[config.mk]
export PLATFORM = ihp-sg13g2
export DESIGN_NAME = m8088_bus_responder
export DESIGN_NICKNAME = d
export VERILOG_FILES = /design/src/rtl/m8088_bus_responder.sv
export SDC_FILE = /design/constraint.sdc
export NUM_CORES = 1
export LEC_CHECK = 0
export ABC_AREA = 1
export BUFFER_PORTS_ARGS = -buffer_cell sg13g2_buf_2
export CORE_MARGIN = 24
export CORE_UTILIZATION = 35
export CTS_CLUSTER_SIZE = 8
export DETAILED_ROUTE_END_ITERATION = 12
export MAX_ROUTING_LAYER = Metal4
export PLACE_DENSITY = 0.73
export REMOVE_ABC_BUFFERS = 1
export SLEW_MARGIN = 20
export SYNTH_ARGS = -nofsm -noshare
export SYNTH_HDL_FRONTEND = slang
export SYNTH_SLANG_ARGS = --single-unit
[constraint.sdc]
create_clock -name CORE_CLK -period 0.9 [get_ports CORE_CLK]
set_clock_uncertainty 0.05 [all_clocks]
set_input_delay 0.045 -clock CORE_CLK [delete_from_list [all_inputs] [get_ports CORE_CLK]]
set_output_delay 0.045 -clock CORE_CLK [all_outputs]
set_load 0.005 [all_outputs]
[src/rtl/m8088_bus_responder.sv]
// 8088 local-bus slave: turns CPU read/write/INTA bus cycles into single backend requests.
// Define M8088_RESP_TIMEOUT_EN to abandon a backend request after 1023 cycles without ack.
module m8088_bus_responder #(
    parameter int unsigned WAIT_STATES = 1
) (
    input  logic        CORE_CLK,
    input  logic        RESET,
    input  logic [19:0] addr,
    input  logic [7:0]  dout,
    input  logic        ALE,
    input  logic        RD_n,
    input  logic        WR_n,
    input  logic        IOM,
    input  logic        INTA_n,
    output logic [7:0]  din,
    output logic        READY,
    output logic        req,
    output logic        req_we,
    output logic        req_io,
    output logic [19:0] req_addr,
    output logic [7:0]  req_wdata,
    input  logic        ack,
    input  logic [7:0]  rdata,
    input  logic [7:0]  irq_vector,
    output logic        inta_done,
    output logic        timeout_err
);

    typedef enum logic [2:0] {StIdle, StAddr, StReq, StWait, StHold} state_e;

    localparam logic [3:0] WaitLoad = 4'(WAIT_STATES);

    state_e     state_q;
    logic [3:0] wait_cnt_q;
    logic       inta_phase_q;
    logic       discard_q;
    logic       rw_idle;
`ifdef M8088_RESP_TIMEOUT_EN
    logic [9:0] tmo_cnt_q;
`endif

    assign rw_idle = RD_n & WR_n;

    always_ff @(posedge CORE_CLK) begin
        inta_done <= 1'b0;
`ifdef M8088_RESP_TIMEOUT_EN
        timeout_err <= 1'b0;
`endif
        if (RESET) begin
            state_q      <= StIdle;
            READY        <= 1'b1;
            din          <= 8'hFF;
            req          <= 1'b0;
            req_we       <= 1'b0;
            req_io       <= 1'b0;
            req_addr     <= 20'h0;
            req_wdata    <= 8'h0;
            inta_phase_q <= 1'b0;
            discard_q    <= 1'b0;
            wait_cnt_q   <= 4'h0;
`ifdef M8088_RESP_TIMEOUT_EN
            tmo_cnt_q    <= 10'h0;
`endif
        end else if (ALE) begin
            // A new address phase abandons whatever cycle was in progress.
            state_q   <= StAddr;
            req_addr  <= addr;
            req_io    <= ~IOM;
            req       <= 1'b0;
            READY     <= 1'b1;
            discard_q <= 1'b0;
        end else begin
            unique case (state_q)
                StIdle: ;
                StAddr: begin
                    if (!WR_n) begin
                        req       <= 1'b1;
                        req_we    <= 1'b1;
                        req_wdata <= dout;
                        READY     <= 1'b0;
                        discard_q <= 1'b0;
                        state_q   <= StReq;
`ifdef M8088_RESP_TIMEOUT_EN
                        tmo_cnt_q <= 10'h0;
`endif
                    end else if (!RD_n) begin
                        req       <= 1'b1;
                        req_we    <= 1'b0;
                        READY     <= 1'b0;
                        discard_q <= 1'b0;
                        state_q   <= StReq;
`ifdef M8088_RESP_TIMEOUT_EN
                        tmo_cnt_q <= 10'h0;
`endif
                    end else if (!INTA_n) begin
                        // First INTA pulse is a dummy; the second carries the vector.
                        inta_phase_q <= ~inta_phase_q;
                        READY        <= 1'b1;
                        state_q      <= StHold;
                        if (inta_phase_q) begin
                            din       <= irq_vector;
                            inta_done <= 1'b1;
                        end else begin
                            din <= 8'hFF;
                        end
                    end
                end
                StReq: begin
                    if (ack) begin
                        req <= 1'b0;
                        if (discard_q || rw_idle) begin
                            // CPU already left the cycle: drop the result.
                            READY   <= 1'b1;
                            state_q <= StIdle;
                        end else begin
                            if (!req_we) din <= rdata;
                            wait_cnt_q <= WaitLoad;
                            if (WAIT_STATES == 0) begin
                                READY   <= 1'b1;
                                state_q <= StHold;
                            end else begin
                                state_q <= StWait;
                            end
                        end
                    end else begin
                        if (rw_idle) discard_q <= 1'b1;
`ifdef M8088_RESP_TIMEOUT_EN
                        if (tmo_cnt_q == 10'd1022) begin
                            req         <= 1'b0;
                            din         <= 8'hFF;
                            READY       <= 1'b1;
                            timeout_err <= 1'b1;
                            state_q     <= StHold;
                        end else begin
                            tmo_cnt_q <= tmo_cnt_q + 10'd1;
                        end
`endif
                    end
                end
                StWait: begin
                    wait_cnt_q <= wait_cnt_q - 4'd1;
                    if (wait_cnt_q == 4'd1) begin
                        READY   <= 1'b1;
                        state_q <= StHold;
                    end
                end
                StHold: begin
                    if (rw_idle && INTA_n) state_q <= StIdle;
                end
                default: state_q <= StIdle;
            endcase
        end
    end

`ifndef M8088_RESP_TIMEOUT_EN
    assign timeout_err = 1'b0;
`endif

endmodule

# Yosys cells after proc, flatten, opt, wreduce, memory -nomap -nowiden
# Index checks and enable logic that the tools add are counted.
# word_totals
register_bits,50
latch_bits,0
mem_bits_rw,0
rom_bits,0
in_bits,52
elab_cells,103
memories,0
# op_classes
n_addsub,1
multipliers,0
div,0
order_cmp,0
eq_ne,24
shift,0
muxes,38
bitwise_logic,9
n_reduce_logical,18
# ops
cell,count
2-to-1 mux 8 bit,7
inequality test 2 bit (second input constant),13
AND reduction 5 bit,4
2-to-1 mux 3 bit,6
2-to-1 mux 1 bit,16
case mux 8 bit (2 select lines),1
case mux 3 bit (5 select lines),1
inequality test 3 bit (second input constant),4
AND reduction 3 bit,3
2-to-1 mux 4 bit,2
NOT 1 bit,8
case mux 4 bit (2 select lines),1
AND reduction 4 bit,2
AND reduction 8 bit,1
== test 3 x 2 -> 1 bit (second input constant),2
OR reduction 6 bit,1
inequality test 5 bit (second input constant),1
== test 4 x 1 -> 1 bit (second input constant),1
inequality test 4 bit (second input constant),1
case mux 1 bit (2 select lines),2
nonzero test 2 bit,2
subtractor 4 x 1 -> 4 bit (second input constant),1
== test 3 x 1 -> 1 bit (second input constant),1
== test 3 bit (second input constant),1
other kinds (8),8

# Longest topological paths before layout
# Gate-level depths: netlist of run 1.
# depth
depth_word,6
depth_mapped,10

# Worst setup path after synthesis of run 1
# Ideal clock, no wire load.
# synth_timing
kind,register to register
start,reg state_q[0]
end,reg din[0]
setup_ns,0.127
arrival_time_ns,0.852
t_required_ns,0.723
path_slack_ns,-0.130
path_stages_with_launch,8
path_buffers,0
cell_sequence,dfrbpq_1 > inv_4 > nor3_2 > nand3_1 > nand2_2 > nand2_2 > nand2_1 > nand3_1
# synth_via
elab_chain_cells,3
word_cells_on_any_way,11
cone_classes,8 x eq/ne; 1 x mux; 2 x reduce/logical
# synth_lines
item,line,rtl
from (decl),33,state_e state_q;
from (signal assigned),50,state_q <= StIdle;
from (signal assigned),66,state_q <= StAddr;
from (signal assigned),82,state_q <= StReq;
== test 3 x 2 -> 1 bit / == test 3 x 1 -> 1 bit (equally long branches),73,unique case (state_q)
inequality test 2 bit (no source line) / nonzero test 2 bit (equally long branches),-,
AND reduction 8 bit (no source line),-,
to (signal assigned),101,din <= irq_vector;
to (signal assigned),116,if (!req_we) din <= rdata;
to (decl),15,"output logic [7:0] din,"
# Several ways; a longest one is shown, not always the timed one.
# A chain may end at the register's enable or synchronous reset.

# Final worst setup path of run 1
# layout_timing
start,reg state_q[0]
end,reg wait_cnt_q[0]
# layout_via
elab_chain_cells,3
word_cells_on_any_way,7
cone_classes,4 x eq/ne; 1 x mux; 2 x reduce/logical
# layout_lines
item,line,rtl
== test 3 x 2 -> 1 bit,73,
inequality test 2 bit (no source line) / nonzero test 2 bit (equally long branches),-,
AND reduction 4 bit (no source line),-,
to (signal assigned),117,wait_cnt_q <= WaitLoad;
to (signal assigned),141,wait_cnt_q <= wait_cnt_q - 4'd1;
to (decl),34,logic [3:0] wait_cnt_q;
# Several ways; a longest one is shown, not always the timed one.

==> results of run 1 <==
[critical path: stages, from the launching register on]
cell and delay [ns]:
dfrbpq_2 0.21, inv_4 0.03, buf_1 0.09, nand3_1 0.07, nand2_1 0.07, nor2_2 0.11
buf_2 0.12, nand3_1 0.10, a21oi_1 0.11
[layout make-up]
class | count | area [µm²]
Fill cell | 712 | 5420
Sequential cell | 50 | 2450
Timing Repair Buffer | 188 | 1960
Multi-Input combinational cell | 189 | 1750
Tie cell | 51 | 370
Inverter | 43 | 245
Clock buffer | 9 | 131
Clock inverter | 6 | 32.7
[cells by family after synthesis]
logic type	after synthesis
AO/OA/AOI/OAI	79
XOR/XNOR	3
buffers and inverters	57
flip-flops	50
other	2
AND/OR/NAND/NOR	107
[metrics by stage]
stage	setup slack, ns	utilization	power, mW	TNS (ns)
2_1_floorplan	-0.270	-	3.25	-6.04
4_1_cts	-0.158	0.553	4.47	-3.21
5_1_grt	-0.270	0.562	4.64	-5.51
3_5_place_dp	-0.177	0.488	3.50	-3.41
6_report	-0.182	0.562	4.46	-3.54
3_3_place_gp	-0.143	0.488	3.49	-2.89
[timing repair]
item | CTS | global route
hold endpoints to repair | 32 | 0
setup endpoints to repair | 29 | 29
setup buffers | 6 | 6
gates resized for setup | 26 | 14
pin swaps | 13 | 9
hold buffers | 30 | 0
[cell usage after synthesis]
cell type	count	area [µm²]
tielo	1	7.26
and2_1	1	9.07
nor2_1	17	123
o21ai_1	41	372
nand3_1	26	236
xnor2_1	3	43.5
nand2b_1	2	18.1
dfrbpq_1	50	2450
nor2_2	4	43.5
nand3b_1	1	12.7
tiehi	1	7.26
nand2_2	5	54.4
a21oi_1	38	345
nor3_2	1	16.3
nor3_1	8	72.6
inv_1	40	218
inv_4	1	10.9
nor2b_1	3	27.2
inv_2	2	14.5
nand2_1	39	283
buf_1	11	79.8
buf_2	3	27.2
[power by group]
part	total [mW]	internal [mW]	switching, mW
registers	3.08	3.04	0.0338
logic	0.509	0.272	0.237
clock network	0.873	0.389	0.484
[flip-flops by register name, summed over array words and instances (netlist names), 3 cells and up]
name	flops
req_addr	20
req_wdata	8
wait_cnt_q	4
din	8
state_q	3
[worst max-delay path by stage]
stage,from,endpoint,slack [ns],cells after the start
2_1_floorplan,state_q[0],req_wdata[0],-0.27,5
3_3_place_gp,state_q[2],req_wdata[0],-0.14,6
3_5_place_dp,state_q[2],din[7],-0.18,6
4_1_cts,state_q[0],din[7],-0.16,7
5_1_grt,state_q[0],wait_cnt_q[0],-0.27,8
6_report,state_q[0],wait_cnt_q[0],-0.18,8
[layer usage]
layer | GRT usage | wire (µm) | up-vias
Metal1 | - | - | 1427
Metal2 | 0.164 | 6710 | 1213
Metal3 | 0.0884 | 4790 | 68
Metal4 | 0 | 325 | 0
Metal5 | - | 0 | -
==> results.cfg, run 1 <==
[global_route]
grt_max_degree = 9
grt_use_total = 0.0844
grt_overflow = 0
antenna_found_initial = 0
grt_pass1_vias = 2726
grt_pass1_wl_mm = 17.9

[routing]
vias = 2708
drt_iter0_markers = 102
wire_per_inst_um = 22.1
wl_mm = 11.8
final_antenna_net_count = 0
routed_via_density = 5.05
drc = 0
dr.pass1.iters = 4

[logic_synthesis]
yosys.area_share.xor_xnor = 0.00974
synthMuxAreaShare = 0
yosysWarningCount = 1
avgSynthCellArea_um2 = 15.0
seq_area_frac_synth = 0.548
synthSimpleGateAreaFrac = 0.200
synth_cells = 298
ys_ff_latch = 50
syn-cell-area_um2 = 4470
synth_compound_area_frac = 0.160
synth.distinct_cells = 22
synth_comb_area_leader = simple AND/OR/NAND/NOR gates

[placement]
gp_congestion = 0.686
dp_hpwl_mm = 8.92
portBuffers = 92
dpl_cell_area_um2 = 6040
dp.cells = 481

[clocking]
cts.sink_count = 50
cts-buffers-inserted = 9
clk_pin_slew_worst_paths_ns = 0.05
clk_latency_ns = 0.23
cts_max_path_buffers = 2
htree_num_levels = 3
ctsRootBufferMaster = buf_4
cts_tree = built

[cells_and_area]
antenna_cells_inserted = 0
layout_commonest_cell = buf_2
area_growth_pct = 55.4
drive_gt1_frac = 0.306
design_area_um2 = 6950
finalNonFillerCells = 536
final_cell_mix = 108 x buf_2, 50 x tiehi, 47 x dfrbpq_1, 45 x inv_1, 41 x o21ai_1
fin_nets = 584

[critical_path]
r2r_start = state_q[0]
r2r_end = wait_cnt_q[0]
crit_type = register to register
r2r_setup_slack_ns = -0.18
cp.required_ns = 0.94
worstPathMaxFanout = 4
reg2regPathDepth = 8
worst-endpoint-arrival_ns = 1.12
end_kind = register
worst_setup_path_start_kind = register

[min_path]
hold_class = primary input to register
whs_endpoint = state_q[0]
whs_path_depth = 3
worstHoldStart = ALE

[floorplanning]
core_um2 = 12400
taps = 0
io_pins = 94
die_h_um = 161
die_w_um = 161
rows = 29
start_util = 0.362
die-area_um2 = 25900

[timing]
grt_setup_unrepaired = true
whs_ns = 0.0108
hold_viol = 0
drv_slew = 0
slew_headroom = 0.935
timing.fmax_ghz = 0.925
fin_crit_ns = 1.08
finalWorstSetupSlack_ns = -0.182
period_share = 1.20
drv_fanout = 0
worst_pin_slew_ns = 0.164
setup_violations = 29

[power_and_ir_drop]
power_leakage_nw = 378
ir_drop_v = 0.00767
cellPowerDensity_nw_per_um2 = 642

[status]
status = finished with violations
violations = setup timing

[run]
drv_cap = 0
Power figures use the tool's default switching activity.
==> inputs of run 2 (changes only) <==
--- a/config.mk
+++ b/config.mk
@@ -7,7 +7,7 @@
 export LEC_CHECK = 0
 export ABC_AREA = 1
 export BUFFER_PORTS_ARGS = -buffer_cell sg13g2_buf_2
-export CORE_MARGIN = 24
+export CORE_MARGIN = 22
 export CORE_UTILIZATION = 35
 export CTS_CLUSTER_SIZE = 8
 export DETAILED_ROUTE_END_ITERATION = 12
==> constraint.sdc (replaced) <==
create_clock -name CORE_CLK -period 0.9 [get_ports CORE_CLK]
set_clock_uncertainty 0.05 [all_clocks]
set_input_delay 0.27 -clock CORE_CLK [delete_from_list [all_inputs] [get_ports CORE_CLK]]
set_output_delay 0.27 -clock CORE_CLK [all_outputs]
set_load 0.005 [all_outputs]
==> results.cfg, run 2 (synthesized netlist as in run 1, its figures left out) <==
[cells_and_area]
final_cell_mix = 107 x buf_2, 50 x tiehi, 44 x dfrbpq_1, 44 x inv_1, 41 x o21ai_1
layout_commonest_cell = buf_2
drive_gt1_frac = 0.331
antenna_cells_inserted = 0
fin_nets = 559
area_growth_pct = 45.8
regMostFlops = req_addr
fillCellCount = 730
largest_reg_flops = 20
design_area_um2 = 6520
top_regs = req_addr: 20 flops, din: 8 flops, req_wdata: 8 flops

[critical_path]
cp.required_ns = 0.96
worstPathMaxFanout = 5
worst_setup_path_start_kind = register
end_kind = register
worst-endpoint-arrival_ns = 1.12
crit_type = register to register
reg2regPathDepth = 9

[placement]
dpl_cell_area_um2 = 6120
pre_cts_ws_ns = -0.238
dp_hpwl_mm = 8.64
gp_congestion = 0.689
portBuffers = 92

[global_route]
grt_overflow = 0
grt_max_degree = 9
grt_use_total = 0.0829
grt_pass1_vias = 2657
grt_pass1_wl_mm = 16.2
antenna_found_initial = 0

[power_and_ir_drop]
power_mw = 4.39
p_clk_frac = 0.203
combPwrFrac = 0.096
cellPowerDensity_nw_per_um2 = 674
p_seq_frac = 0.701
p_sw_frac = 0.170
ir_drop_v = 0.00895
power.internal_mw = 3.64
power_leakage_nw = 399
p_sw_uw = 748

[routing]
wl_mm = 10.7
routed_via_density = 4.90
vias = 2503
drt_iter0_markers = 86
dr.pass1.iters = 4
final_antenna_net_count = 0
drc = 0
wire_per_inst_um = 21.0

[timing]
finalWorstSetupSlack_ns = -0.155
drv_fanout = 0
setup_violations = 26
whs_ns = 0.119
period_share = 1.17
worst_pin_slew_ns = 0.144
tns_ns = -2.89
timing.fmax_ghz = 0.948
hold_viol = 0
slew_headroom = 0.943
drv_slew = 0
fin_crit_ns = 1.06
grt_setup_unrepaired = true

[floorplanning]
start_util = 0.362
die_h_um = 157
rows = 29
taps = 0
die-area_um2 = 24700
core_um2 = 12400
die_w_um = 157
io_pins = 94

[clocking]
cts-buffers-inserted = 9
cts_tree = built
clk_latency_ns = 0.24
cts_max_path_buffers = 2
cts.sink_count = 50
htree_num_levels = 3
ctsRootBufferMaster = buf_4
clk_pin_slew_worst_paths_ns = 0.05

[status]
status = finished with violations
violations = setup timing

[run]
drv_cap = 0

[min_path]
whs_path_depth = 2
hold_class = primary input to register
[run 2: what timing repair did]
item,CTS,global route
setup buffers,8,4
hold buffers,0,0
setup endpoints to repair,30,39
pin swaps,18,9
resized for setup,25,15
hold endpoints to repair,0,0
[run 2: layout make-up]
| cell class | count | area [µm²] | area share |
|---|---|---|---|
| inverter | 43 | 247 | 0.0379 |
| multi-input combinational | 189 | 1730 | 0.265 |
| clock inverter | 6 | 32.7 | 0.00501 |
| clock buffer | 9 | 131 | 0.0200 |
| sequential | 50 | 2460 | 0.378 |
| tie | 51 | 370 | 0.0568 |
| timing repair buffer | 163 | 1550 | 0.237 |
[run 2: path summary, 6_finish.rpt]
kind / start / endpoint / slack (ns)
worst max register to register: state_q[1] / din[0] / -0.16
worst min-delay path: IOM / req_io / 0.12
worst min register to register: req_wdata[6] / req_wdata[6] / 0.24
worst max-delay path: state_q[1] / din[0] / -0.16
[run 2: stage by stage]
step                       util  std cells
after global placement    0.495        487
after floorplan               -        333
after detailed placement  0.495        487
after CTS                 0.522        509
final                     0.527        511
after global routing      0.527        511
[run 2: critical path, stage by stage (launching register included)]
cell	delay, ns
dfrbpq_2	0.22
buf_1	0.09
nand2_2	0.07
nor2_2	0.08
nand2b_1	0.08
nand2_2	0.06
nand2_2	0.08
buf_1	0.09
nand2_1	0.05
nand3_1	0.07
[run 2: power groups by stage]
| stage | Sequential (mW) | Clock [mW] | Combinational [mW] |
|---|---|---|---|
| 6_report | 3.08 | 0.892 | 0.421 |
| 5_1_grt | 3.08 | 1.03 | 0.471 |
| 4_1_cts | 3.08 | 0.940 | 0.415 |
| 3_5_place_dp | 3.12 | 0 | 0.395 |
| 3_3_place_gp | 3.11 | 0 | 0.389 |
| 2_1_floorplan | 3.11 | 0 | 0.138 |
[run 2: routing by layer]
metal / wire [µm] / global-route usage
Metal5: 0 / -
Metal3: 4850 / 0.0960
Metal4: 189 / 0
Metal2: 5700 / 0.149
